File: src/rtl/ex_muldiv_unit.sv
// EX-stage iterative multiply/divide unit holding the architectural HI/LO registers.
// MULT/MULTU/DIV/DIVU run WIDTH+1 cycles on operand magnitudes; MTHI/MTLO complete in IDLE.
module ex_muldiv_unit #(
  parameter int WIDTH = 32
) (
  input  logic             clk,
  input  logic             rst,
  input  logic             ex_start,
  input  logic [2:0]       ex_op,
  input  logic [WIDTH-1:0] ex_srcA,
  input  logic [WIDTH-1:0] ex_srcB,
  input  logic             flush,
  output logic [WIDTH-1:0] hi_out,
  output logic [WIDTH-1:0] lo_out,
  output logic             busy,
  output logic             done
);

  localparam int CNT_W = (WIDTH > 1) ? $clog2(WIDTH) : 1;
  localparam logic [CNT_W-1:0] LAST_CNT = CNT_W'(WIDTH - 1);

  localparam logic [2:0] OP_MULT  = 3'd1;
  localparam logic [2:0] OP_MULTU = 3'd2;
  localparam logic [2:0] OP_DIV   = 3'd3;
  localparam logic [2:0] OP_DIVU  = 3'd4;
  localparam logic [2:0] OP_MTHI  = 3'd5;
  localparam logic [2:0] OP_MTLO  = 3'd6;

  typedef enum logic [1:0] {
    S_IDLE,
    S_CALC,
    S_FIX
  } state_t;

  state_t                 state_q, state_d;
  logic [CNT_W-1:0]       cnt_q, cnt_d;
  logic                   is_div_q, is_div_d;
  logic                   neg_res_q, neg_res_d;
  logic                   neg_rem_q, neg_rem_d;
  logic                   dbz_q, dbz_d;
  logic [WIDTH-1:0]       a_q, a_d;
  logic [WIDTH-1:0]       b_q, b_d;
  logic [2*WIDTH-1:0]     acc_q, acc_d;
  logic [WIDTH:0]         rem_q, rem_d;
  logic [WIDTH-1:0]       hi_q, hi_d;
  logic [WIDTH-1:0]       lo_q, lo_d;
  logic                   done_q, done_d;

  logic                   start_arith;
  logic                   op_signed;
  logic                   op_is_div;
  logic                   sign_a, sign_b;
  logic [WIDTH-1:0]       mag_a, mag_b;
  logic [WIDTH:0]         mul_sum;
  logic [WIDTH:0]         rem_shift;
  logic [WIDTH:0]         trial;
  logic [2*WIDTH-1:0]     prod_fix;
  logic [WIDTH-1:0]       quo_fix;
  logic [WIDTH-1:0]       rem_fix;

  assign start_arith = (ex_op == OP_MULT) || (ex_op == OP_MULTU) ||
                       (ex_op == OP_DIV)  || (ex_op == OP_DIVU);
  assign op_signed   = (ex_op == OP_MULT) || (ex_op == OP_DIV);
  assign op_is_div   = (ex_op == OP_DIV)  || (ex_op == OP_DIVU);
  assign sign_a      = op_signed && ex_srcA[WIDTH-1];
  assign sign_b      = op_signed && ex_srcB[WIDTH-1];
  assign mag_a       = sign_a ? (~ex_srcA + 1'b1) : ex_srcA;
  assign mag_b       = sign_b ? (~ex_srcB + 1'b1) : ex_srcB;

  // Shift-add multiply: multiplier sits in the low half of acc and retires LSB-first.
  assign mul_sum   = {1'b0, acc_q[2*WIDTH-1:WIDTH]} + (acc_q[0] ? {1'b0, b_q} : {(WIDTH+1){1'b0}});
  // Restoring divide: dividend bits shift out of a_q while quotient bits shift in.
  assign rem_shift = {rem_q[WIDTH-1:0], a_q[WIDTH-1]};
  assign trial     = rem_shift - {1'b0, b_q};

  assign prod_fix  = neg_res_q ? (~acc_q + 1'b1) : acc_q;
  assign quo_fix   = dbz_q ? {WIDTH{1'b1}} : (neg_res_q ? (~a_q + 1'b1) : a_q);
  assign rem_fix   = neg_rem_q ? (~rem_q[WIDTH-1:0] + 1'b1) : rem_q[WIDTH-1:0];

  always_comb begin
    state_d   = state_q;
    cnt_d     = cnt_q;
    is_div_d  = is_div_q;
    neg_res_d = neg_res_q;
    neg_rem_d = neg_rem_q;
    dbz_d     = dbz_q;
    a_d       = a_q;
    b_d       = b_q;
    acc_d     = acc_q;
    rem_d     = rem_q;
    hi_d      = hi_q;
    lo_d      = lo_q;
    done_d    = 1'b0;

    case (state_q)
      S_IDLE: begin
        if (ex_start && !flush) begin
          if (start_arith) begin
            state_d   = S_CALC;
            cnt_d     = '0;
            is_div_d  = op_is_div;
            neg_res_d = sign_a ^ sign_b;
            neg_rem_d = sign_a;
            dbz_d     = op_is_div && (ex_srcB == '0);
            a_d       = mag_a;
            b_d       = mag_b;
            acc_d     = {{WIDTH{1'b0}}, mag_a};
            rem_d     = '0;
          end else if (ex_op == OP_MTHI) begin
            hi_d = ex_srcA;
          end else if (ex_op == OP_MTLO) begin
            lo_d = ex_srcA;
          end
        end
      end

      S_CALC: begin
        if (flush) begin
          state_d = S_IDLE;
        end else begin
          if (is_div_q) begin
            rem_d = trial[WIDTH] ? rem_shift : trial;
            a_d   = {a_q[WIDTH-2:0], ~trial[WIDTH]};
          end else begin
            acc_d = {mul_sum, acc_q[WIDTH-1:1]};
          end
          cnt_d = cnt_q + 1'b1;
          if (cnt_q == LAST_CNT) begin
            state_d = S_FIX;
          end
        end
      end

      S_FIX: begin
        state_d = S_IDLE;
        if (!flush) begin
          done_d = 1'b1;
          if (is_div_q) begin
            hi_d = rem_fix;
            lo_d = quo_fix;
          end else begin
            hi_d = prod_fix[2*WIDTH-1:WIDTH];
            lo_d = prod_fix[WIDTH-1:0];
          end
        end
      end

      default: begin
        state_d = S_IDLE;
      end
    endcase
  end

  always_ff @(posedge clk or posedge rst) begin
    if (rst) begin
      state_q   <= S_IDLE;
      cnt_q     <= '0;
      is_div_q  <= 1'b0;
      neg_res_q <= 1'b0;
      neg_rem_q <= 1'b0;
      dbz_q     <= 1'b0;
      a_q       <= '0;
      b_q       <= '0;
      acc_q     <= '0;
      rem_q     <= '0;
      hi_q      <= '0;
      lo_q      <= '0;
      done_q    <= 1'b0;
    end else begin
      state_q   <= state_d;
      cnt_q     <= cnt_d;
      is_div_q  <= is_div_d;
      neg_res_q <= neg_res_d;
      neg_rem_q <= neg_rem_d;
      dbz_q     <= dbz_d;
      a_q       <= a_d;
      b_q       <= b_d;
      acc_q     <= acc_d;
      rem_q     <= rem_d;
      hi_q      <= hi_d;
      lo_q      <= lo_d;
      done_q    <= done_d;
    end
  end

  assign hi_out = hi_q;
  assign lo_out = lo_q;
  assign busy   = (state_q != S_IDLE);
  assign done   = done_q;

endmodule

File: config.mk
export PLATFORM = ihp-sg13g2
export DESIGN_NAME = ex_muldiv_unit
export DESIGN_NICKNAME = d
export VERILOG_FILES = /design/src/rtl/ex_muldiv_unit.sv
export SDC_FILE = /design/constraint.sdc
export NUM_CORES = 1
export LEC_CHECK = 0
export BUFFER_PORTS_ARGS = -buffer_cell sg13g2_buf_4
export CORE_MARGIN = 30
export CORE_UTILIZATION = 55
export CTS_CLUSTER_SIZE = 5
export DETAILED_ROUTE_END_ITERATION = 8
export PLACE_DENSITY = 0.75
export RECOVER_POWER = 50
export SLEW_MARGIN = 20
export SYNTH_ARGS = -nofsm -noshare
export SYNTH_HDL_FRONTEND = slang
export SYNTH_SLANG_ARGS = --single-unit
File: constraint.sdc
create_clock -name clk -period 5.5 [get_ports clk]
set_clock_uncertainty 0.15 [all_clocks]
set_input_delay 1.375 -clock clk [delete_from_list [all_inputs] [get_ports clk]]
set_output_delay 1.375 -clock clk [all_outputs]
set_load 0.02 [all_outputs]
==> metrics.txt, run 1 <==
status completed; Metal2 WL 45300 um; number of global-route vias before repair 19700; CP endpoint kind flip-flop; #FFs+latches synth 236; TritonCTS clock tree done; pins over their fanout limit 0; CTS Buf Count 57; Skew-Pair Late Insertion Delay 0.34 ns; Switch Pwr 2.68 mW; First DRT Iteration DRCs 1855; worst hold path class reg2reg; synthesis-to-layout area growth 8.06%; CP max stage cell a221oi_1; P_int 5.38 mW; RSZ-0062 raised after global routing no; Hold Vio Cnt, Final 0; Post CTS Setup Buffer Count 0; via density per instance 7.15; worst path bufs/invs 3; # port buffers 136; leakage power 1820 nW; CTS resizes 0; WHS Path Cells 2; Cell variety after synth 35; clk slew on worst S/H paths 0.02 ns; Synth top cells by count nand2_1, buf_1, o21ai_1; routed via count 21300; Worst-Margin Slew 0.525 ns; CTS H-tree depth 3; worst r2r src b_q[0]; ANT nets after route 0; sequential area share after synthesis 31.8%; required time worst endpoint 5.56 ns; nature of the critical path startpoint flip-flop; Final Cycle Share 77.4%; Clock Tree Root buf_8; power share of the clock group 25.1%; Overall Global Routing Usage 11.6%; first-pass GRT wire length 141000 um; wire length per cell 31.3 um; combinational share of power 32.4%; # diodes 0; final WL 93200 um; Critical Path Fanout Max 8; post-layout util 60.4%; worst hold start hi_out[0]; critical path class reg2reg; peak supply drop 5.07 mV; WP data arrival 4.32 ns; full die area 101000 um^2; Metal3 routed WL 40300 um; Synth warnings 1; Clock Sinks 236; initial antenna violation count 0; most frequent cell after synthesis nand2_1; R2R Path End rem_q[7]; critical path's top delay family simple AND/OR/NAND/NOR gates; Final nets 3047; Die Span X 317 um; Tap Count 0; hold worst-path end hi_out[0]; GRT overflow 0; Routability Congestion 0.536; core footprint 65000 um^2; accumulated negative setup slack 0 ns; synth top area cells dfrbpq_1, nand2_1, buf_1; cells along the critical path nor2b_1, nor2_1, a221oi_1, a221oi_1, o21ai_1, nand3_1, a221oi_1, nand3b_1, and4_1, nor4_1, nor3_2, a21o_1, nand4_1, nand4_1, a21oi_2, nor2_1, buf_1, buf_1, buf_1, a21oi_1, nand4_1; Die Y 317 um; num ports 137; most area-hungry cell type in the Yosys netlist dfrbpq_1; Placed Area 37400 um^2; Residual DRC 0; DR top layer Metal5; sequential power share 42.6%; hold-fix buffers at CTS 0; Post-Syn Instances 2879; Primary FF master, synth dfrbpq_1; Syn Nets 2950; Final setup viols 0; r2r setup slk 1.25 ns; Tot Pwr 8.06 mW; Slew Viols, Final 0; pin count of the biggest net entering global routing 9; FMAX 0.235 GHz; clk buf depth 3; Power Density 205 nW/um^2; cell count of the worst reg-to-reg path 21; Rel. slew slack 79.1%; Synth top area share 31.8%; Metal4 WL post-DR 7320 um; post-synthesis average cell area 12.6 um^2; CP max stage delay 0.32 ns; synthesized cell area 36400 um^2; Period minus WS final 4.25 ns; post-route cell area 39300 um^2; switching share of power 33.3%; MaxCap Viol Count 0; FP Rows 67; Starting Density 55.9%; DPL Wire Length 75500 um; first-pass iteration count of the detailed router 5; share of layout cells above drive strength 1 4.74%
## state kept, by name (all words and copies together) (netlist names), 2 cells and up
signal / count
hi_out: 32
b_q: 32
lo_out: 32
state_q: 2
acc_q: 64
rem_q: 32
cnt_q: 5
a_q: 32
## cell usage in the layout, fill, tap and decap left out, types with 99 or more instances in the layout
master and n:
o21ai_1 251, xor2_1 99, dfrbpq_1 236, nor2_1 199, nand2_1 367, nand3_1 170, xnor2_1 167, inv_1 126
a22oi_1 105, a21oi_1 213, buf_1 374
## per-stage QoR
step	worst slack [ns]	cells	hold WS, ns
finish	1.25	2976	0.129
global route	0.972	2976	0.147
CTS	1.33	2976	0.137
detailed placement	1.16	2917	0.130
global placement	1.22	2917	0.127
floorplan	1.54	2879	0.120
## layer usage
layer   global-route usage (%)  vias up
Metal5                  0.0336        -
Metal4                   0.509       24
Metal3                    17.9     1174
Metal2                    29.1     9986
Metal1                       -    10100
## kinds of logic (layout without fill, tap and decap cells)
family                 Yosys count  in the layout  synth area share, %
AND/OR/NAND/NOR               1174           1174                 28.1
buffers and inverters          532            629                 10.7
XOR/XNOR                       266            266                 10.6
AO/OA/AOI/OAI                  654            654                 18.0
flip-flops                     236            236                 31.8
multiplexers                    17             17                0.848
## layout make-up
cell class	instances	area, um^2
sequential	236	11600
multi-input combinational	2111	20900
inverter	127	695
fill	3531	25700
clock inverter	1	5.44
clock buffer	58	2410
timing repair buffer	443	3720
## worst min-delay path, stage by stage (launching register included)
cell and delay (ns):
dfrbpq_1 0.17, nand2_1 0.04, o21ai_1 0.04
## power by group through the flow
| stage | Sequential, mW | Combinational [mW] | Clock [mW] |
|---|---|---|---|
| floorplan | 3.24 | 2.08 | 0 |
| global placement | 3.43 | 2.58 | 0 |
| detailed placement | 3.45 | 2.66 | 0 |
| CTS | 3.43 | 2.68 | 2.02 |
| global route | 3.48 | 2.85 | 2.09 |
| finish | 3.43 | 2.61 | 2.02 |
## worst max path at each step
stage / slack, ns / from / end / cells past startpoint
2_1_floorplan: 1.54 / ex_srcA[2] / acc_q[31] / 20
3_3_place_gp: 1.22 / ex_srcA[3] / a_q[31] / 19
3_5_place_dp: 1.16 / ex_srcA[2] / acc_q[31] / 19
4_1_cts: 1.33 / b_q[0] / rem_q[7] / 21
5_1_grt: 0.97 / b_q[0] / rem_q[7] / 21
6_report: 1.25 / b_q[0] / rem_q[7] / 21
No activity file was read; power rests on OpenSTA's default activity.
==> run 2, diff against run 1 <==
--- a/config.mk
+++ b/config.mk
@@ -10,7 +10,7 @@
 export CORE_UTILIZATION = 55
 export CTS_CLUSTER_SIZE = 5
 export DETAILED_ROUTE_END_ITERATION = 8
-export PLACE_DENSITY = 0.75
+export PLACE_DENSITY = 0.72
 export RECOVER_POWER = 50
 export SLEW_MARGIN = 20
 export SYNTH_ARGS = -nofsm -noshare
==> constraint.sdc (replaced) <==
create_clock -name clk -period 4.2 [get_ports clk]
set_clock_uncertainty 0.15 [all_clocks]
set_input_delay 1.05 -clock clk [delete_from_list [all_inputs] [get_ports clk]]
set_output_delay 1.05 -clock clk [all_outputs]
set_load 0.02 [all_outputs]
==> run 2 against run 1 <==
Critical path type unchanged; first-iteration DRC count is 19% lower; largest cell class unchanged; clock-buffer cell count stayed put; cell area is 0.45% higher.
==> metrics.txt, run 2 (synthesized netlist as in run 1, its figures left out) <==
Final setup viols 0 (unchanged); CP endpoint kind flip-flop; first-pass iteration count of the detailed router 5 (unchanged); commonest non-fill, non-tap cell in the layout buf_1; Biggest register acc_q; post-layout util 60.7% (+0.27 points); TritonCTS clock tree done; Die Span X 317 um (unchanged); critical path class reg2reg; cell count of the worst reg-to-reg path 20 (-4.8%); Starting Density 55.9% (unchanged); # fillers 3548 (+0.48%); clk buf depth 3 (unchanged); Slew Viols, Final 0 (unchanged); CP max stage cell dfrbpq_1; num ports 137 (unchanged); CTS Buf Count 57 (unchanged); FP Rows 67 (unchanged); Tap Count 0 (unchanged); # diodes 0 (unchanged); first-pass GRT wire length 141000 um (about the same); routed via count 20900 (-1.8%); peak supply drop 6.37 mV (+26%); full die area 101000 um^2 (unchanged); Metal3 routed WL 41500 um (+2.8%); final WL 93700 um (+0.53%); cells along the critical path nor2b_1, o21ai_1, nor4_2, a221oi_1, o21ai_1, nand3_1, a221oi_1, nand3b_1, and4_1, nor4_1, nor3_2, a21o_1, nand4_1, nand4_1, a21o_1, buf_1, buf_1, a21oi_1, nor3_1, nand3b_1; Residual DRC 0 (unchanged); Hold Vio Cnt, Final 0 (unchanged); Routability Congestion 0.540 (+0.76%); # port buffers 136 (unchanged); Clock Sinks 236 (unchanged); number of global-route vias before repair 19800 (+0.45%); worst hold path class reg2reg; CTS H-tree depth 3 (unchanged); pins over their fanout limit 0 (unchanged); Rel. slew slack 74.6% (-4.4 points); Critical Path Fanout Max 8 (unchanged); Die Y 317 um (unchanged); nature of the critical path startpoint flip-flop; Placed Area 37500 um^2 (+0.34%); Clock Tree Root buf_8; Skew-Pair Late Insertion Delay 0.33 ns (about the same); FMAX 0.250 GHz (+6.6%); ANT nets after route 0 (unchanged); Power Density 268 nW/um^2 (+31%); max FFs per register 64 (unchanged); clk slew on worst S/H paths 0.02 ns (about the same); Period minus WS final 3.99 ns (-0.263 ns); synthesis-to-layout area growth 8.55%; required time worst endpoint 4.25 ns (-1.31 ns); GRT overflow 0 (unchanged); post-route cell area 39500 um^2 (+0.45%); most frequent cells in the layout buf_1, nand2_1, o21ai_1, dfrbpq_1, a21oi_1; wire length per cell 31.4 um (+0.13%); Overall Global Routing Usage 11.7% (+0.087 points); via density per instance 6.99 (-2.2%); initial antenna violation count 0 (unchanged); core footprint 65000 um^2 (unchanged); First DRT Iteration DRCs 1508 (-19%); status completed; Final nets 3059 (+0.39%); WP data arrival 4.04 ns (-0.28 ns); hold-fix buffers at CTS 0 (unchanged); leakage power 1810 nW (-0.52%); Final Cycle Share 95.1% (+18 points); CP max stage delay 0.27 ns (-0.05 ns); pin count of the biggest net entering global routing 9 (unchanged); WHS Path Cells 2 (unchanged); share of layout cells above drive strength 1 5.19% (+0.45 points); Worst-Margin Slew 0.636 ns (+0.111 ns); Metal4 WL post-DR 7100 um (-3.0%); DPL Wire Length 75600 um (+0.17%); Metal2 WL 44900 um (-0.86%); MaxCap Viol Count 0 (unchanged)
==> run 2: worst max-delay path, delay by kind of cell (launching register included) <==
kind	cells	cell delay, ns
flops	1	0.27
simple gates	11	1.86
compound gates	7	1.20
buf+inv	2	0.39
==> run 2: report_power, final <==
group          internal [mW]  total, mW  switching, mW
registers               3.95       4.50          0.543
logic                   1.29       3.43           2.14
clock network           1.82       2.66          0.835
==> run 2: final cells by class <==
| cell class | count | area [um^2] | share of cell area (%) |
|---|---|---|---|
| Timing Repair Buffer | 455 | 3860 | 9.78 |
| Clock inverter | 1 | 5.44 | 0.0138 |
| Multi-Input combinational cell | 2111 | 20900 | 53.0 |
| Clock buffer | 58 | 2410 | 6.11 |
| Inverter | 127 | 695 | 1.76 |
| Sequential cell | 236 | 11600 | 29.3 |
==> run 2: timing repair <==
| item | 4_1_cts | 5_1_grt |
|---|---|---|
| gates resized for setup | 0 | 7 |
| setup buffers | 0 | 1 |
| endpoints found under the setup margin | 0 | 24 |
==> run 2: stage by stage <==
stage               power [mW]  cells  setup TNS, ns  hold slack (ns)  worst slack, ns
finish                    10.6   2988              0            0.127            0.208
global route              11.1   2988      -0.000214            0.144        -0.000214
CTS                       10.7   2987              0            0.136            0.234
detailed placement        8.02   2928              0            0.129            0.132
global placement          7.90   2928              0            0.125            0.209
floorplan                 6.97   2879              0            0.120            0.561
==> run 2: per-layer routing <==
metal	vias up	global-route usage [%]	part of all wire, %
Metal5	-	0.0235	0.18
Metal4	23	0.934	7.6
Metal3	1038	18.7	44
Metal2	9716	28.1	48
Metal1	10100	-	-
==> run 2: path summary, 6_finish.rpt <==
| check | to | slack (ns) | startpoint |
|---|---|---|---|
| worst max-delay path | rem_q[1] | 0.21 | b_q[6] |
| worst min-delay path | hi_out[3] | 0.13 | hi_out[3] |
| worst max register to register | rem_q[1] | 0.21 | b_q[6] |
| worst min register to register | hi_out[3] | 0.13 | hi_out[3] |
| max in group asynchronous | acc_q[42] | 1.68 | rst |
| min in group asynchronous | cnt_q[3] | 1.30 | rst |
==> run 3, diff against run 2 <==
--- a/config.mk
+++ b/config.mk
@@ -5,12 +5,13 @@
 export SDC_FILE = /design/constraint.sdc
 export NUM_CORES = 1
 export LEC_CHECK = 0
+export ABC_AREA = 1
 export BUFFER_PORTS_ARGS = -buffer_cell sg13g2_buf_4
 export CORE_MARGIN = 30
 export CORE_UTILIZATION = 55
 export CTS_CLUSTER_SIZE = 5
 export DETAILED_ROUTE_END_ITERATION = 8
-export PLACE_DENSITY = 0.72
+export PLACE_DENSITY = 0.73
 export RECOVER_POWER = 50
 export SLEW_MARGIN = 20
 export SYNTH_ARGS = -nofsm -noshare
==> run 3 against run 2 <==
The run now ends with negative setup slack unresolved; final cell count decreased by 3.0%; setup slack got worse by 0.27 ns; total power shrank 17%; sequential cell count is the same; die area down 8.6%; core utilization grew 1.8 points; hold slack better by 0.014 ns; clock-buffer cell count stayed put; sequential share of layout area is 2.2 points higher; fmax fell by 6.3%; critical path type unchanged; highest routed layer unchanged.
==> metrics.txt, run 3 <==
setup ws final -0.0616 ns (-0.269 ns); Final setup viols 7 (+7); FMAX 0.235 GHz (-6.3%); nature of the critical path startpoint flip-flop; first-pass GRT wire length 117000 um (-17%); Place WS -0.232 ns (-0.364 ns); Rel. slew slack 82.0% (+7.3 points); routed via count 18700 (-10%); peak supply drop 8.93 mV (+40%); failing checks negative setup slack; final WL 78400 um (-16%); CP max stage delay 0.22 ns (-0.05 ns); # diodes 0 (unchanged); ANT nets after route 0 (unchanged); critical path class reg2reg; max FFs per register 64 (unchanged); Hold Vio Cnt, Final 0 (unchanged); MaxCap Viol Count 0 (unchanged); post-synthesis average cell area 12.4 um^2 (-1.5%); initial antenna violation count 0 (unchanged); full die area 91900 um^2 (-8.6%); Routability Congestion 0.503 (-6.9%); Slew Viols, Final 0 (unchanged); Power Density 240 nW/um^2 (-10%); share of layout cells above drive strength 1 9.25% (+4.1 points); clk buf depth 3 (unchanged); Metal2 WL 40100 um (-11%); num ports 137 (unchanged); Period minus WS final 4.26 ns (+0.269 ns); status complete, but fails checks; Biggest register acc_q; First DRT Iteration DRCs 1361 (-9.7%); Switch Pwr 2.43 mW (-31%); hold-fix buffers at CTS 0 (unchanged); Synth warnings 1 (unchanged); register area 11600 um^2 (about the same); power share of the clock group 29.7% (+4.6 points); sequential power share 47.0% (+4.5 points); Skew-Pair Late Insertion Delay 0.32 ns (about the same); Hold WS 0.141 ns (+0.0142 ns); CP Launch Point acc_q[1]; # fillers 3167 (-11%); Tap Count 0 (unchanged); commonest non-fill, non-tap cell in the layout buf_1; DPL Wire Length 61900 um (-18%); CTS H-tree depth 3 (unchanged); Clock Tree Root buf_8; WP data arrival 4.30 ns (+0.26 ns); r2r setup slk -0.06 ns (-0.27 ns); Residual DRC 0 (unchanged); Post-Syn Instances 2614 (-9.2%); synth top area cells dfrbpq_1, nand2_1, a21oi_1; #FFs+latches synth 236 (unchanged); Top cell by count, worst path nor2_2; via density per instance 6.47 (-7.4%); worst hold path class reg2reg; pins over their fanout limit 0 (unchanged); # port buffers 136 (unchanged); most frequent cells in the layout buf_1, nand2_1, inv_1, o21ai_1, a21oi_1; area of the multi-input gates 17100 um^2 (-18%); clk slew on worst S/H paths 0.02 ns (about the same); Worst-Margin Slew 0.452 ns (-0.184 ns); worst hold start lo_out[21]; Cell variety after synth 37 (+5.7%); wire length per cell 27.1 um (-14%); Final nets 2968 (-3.0%); sequential area share after synthesis 35.6% (+3.8 points); most area-hungry cell type in the Yosys netlist dfrbpq_1; synthesized cell area 32500 um^2 (-11%); P_int 6.39 mW (-9.6%); Metal4 WL post-DR 5750 um (-19%); Starting Density 55.4% (-0.55 points); Overall Global Routing Usage 10.6% (-1.1 points); leakage power 1590 nW (-13%); Critical Path Fanout Max 4 (-4); Primary FF master, synth dfrbpq_1; first-pass iteration count of the detailed router 5 (unchanged); core footprint 58800 um^2 (-9.7%); required time worst endpoint 4.24 ns (about the same); worst r2r src acc_q[1]; TritonCTS clock tree done; Synth top area share 35.6% (+3.8 points); combinational share of power 23.2% (-9.2 points); Synth top cells by count nand2_1, inv_1, a21oi_1; post-route cell area 36700 um^2 (-7.0%); Final Cycle Share 101% (+6.4 points); CP max stage cell o21ai_1; GRT overflow 0 (unchanged); Placed Area 33800 um^2 (-9.8%); CTS Buf Count 57 (unchanged); RSZ-0062 raised after global routing yes; Clock Sinks 236 (unchanged); Metal3 routed WL 32500 um (-22%); pin count of the biggest net entering global routing 9 (unchanged); Tot Pwr 8.82 mW (-17%); Syn Nets 2685 (-9.0%); Die Y 303 um (-4.4%); most frequent cell after synthesis nand2_1; FP Rows 64 (-4.5%); synthesis-to-layout area growth 12.8%; CP endpoint kind flip-flop; Die Span X 303 um (-4.4%); number of global-route vias before repair 17200 (-13%); switching share of power 27.6% (-5.7 points)
==> run 3: changes by cell type in the layout (fill, tap and decap cells not counted), moves of 42 or more <==
cell      change
xnor2_1     -121
nand3_1      +59
and2_1       -47
a21oi_1      +52
inv_1       +151
xor2_1       -79
nor4_1       -61
nor2_2       +42
a221oi_1     -49
nand3b_1     +53
==> run 3: cell type report <==
cell class                      count  area share (%)
Inverter                          295            4.52
Timing Repair Buffer              470            10.8
Multi-Input combinational cell   1837            46.6
Clock buffer                       58            6.58
Sequential cell                   236            31.5
Clock inverter                      1          0.0148
==> run 3: worst max-delay path: cells and delay by family, from the launching register on <==
family | cells | cell delay, ns
AOI/OAI and AO/OA | 2 | 0.30
and+or+nand+nor | 34 | 3.09
buffers and inverters | 7 | 0.38
DFF | 1 | 0.19
==> run 3: routing by layer <==
| metal | vias up | track usage, % | share of wire [%] |
|---|---|---|---|
| Metal2 | 8398 | 26.9 | 51 |
| Metal1 | 9460 | - | - |
| Metal5 | - | 0 | 0.13 |
| Metal4 | 16 | 0.543 | 7.3 |
| Metal3 | 875 | 16.0 | 41 |
==> run 3: kinds of logic (layout without fill, tap and decap cells) <==
family,Yosys count,in the layout,share of synthesized area (%)
XOR/XNOR,66,66,2.95
AND/OR/NAND/NOR,1066,1066,28.1
buffers and inverters,541,824,12.6
flip-flops,236,236,35.6
AO/OA/AOI/OAI,705,705,20.8
==> run 3: per-stage QoR <==
step                      instances  util (%)  setup TNS [ns]
after CTS                      2802      61.7               0
after floorplan                2614         -          -0.500
after global routing           2897      62.5           -4.96
after detailed placement       2742      57.6           -1.12
final                          2897      62.5          -0.231
after global placement         2742      57.6          -0.258
==> run 3: power by group through the flow <==
stage	sequential, mW	clock, mW	combinational (mW)
6_report	4.15	2.62	2.05
5_1_grt	4.21	2.72	2.28
4_1_cts	4.16	2.62	2.12
3_5_place_dp	4.17	0	2.11
3_3_place_gp	4.16	0	2.04
2_1_floorplan	4.11	0	1.51
==> run 3: worst paths after layout <==
path                         endpoint  cells after the start
max in group asynchronous   lo_out[5]                      6
max                        hi_out[15]                     43
max reg2reg                hi_out[15]                     43
min                        lo_out[21]                      2
min reg2reg                lo_out[21]                      2
min in group asynchronous     b_q[24]                      2
==> run 3: repair_timing <==
| item | CTS | global route |
|---|---|---|
| gates resized for setup | 0 | 61 |
| endpoints found under the setup margin | 2 | 72 |
| setup buffers | 1 | 95 |
| cloned | 0 | 0 |
| pin swaps | 0 | 74 |
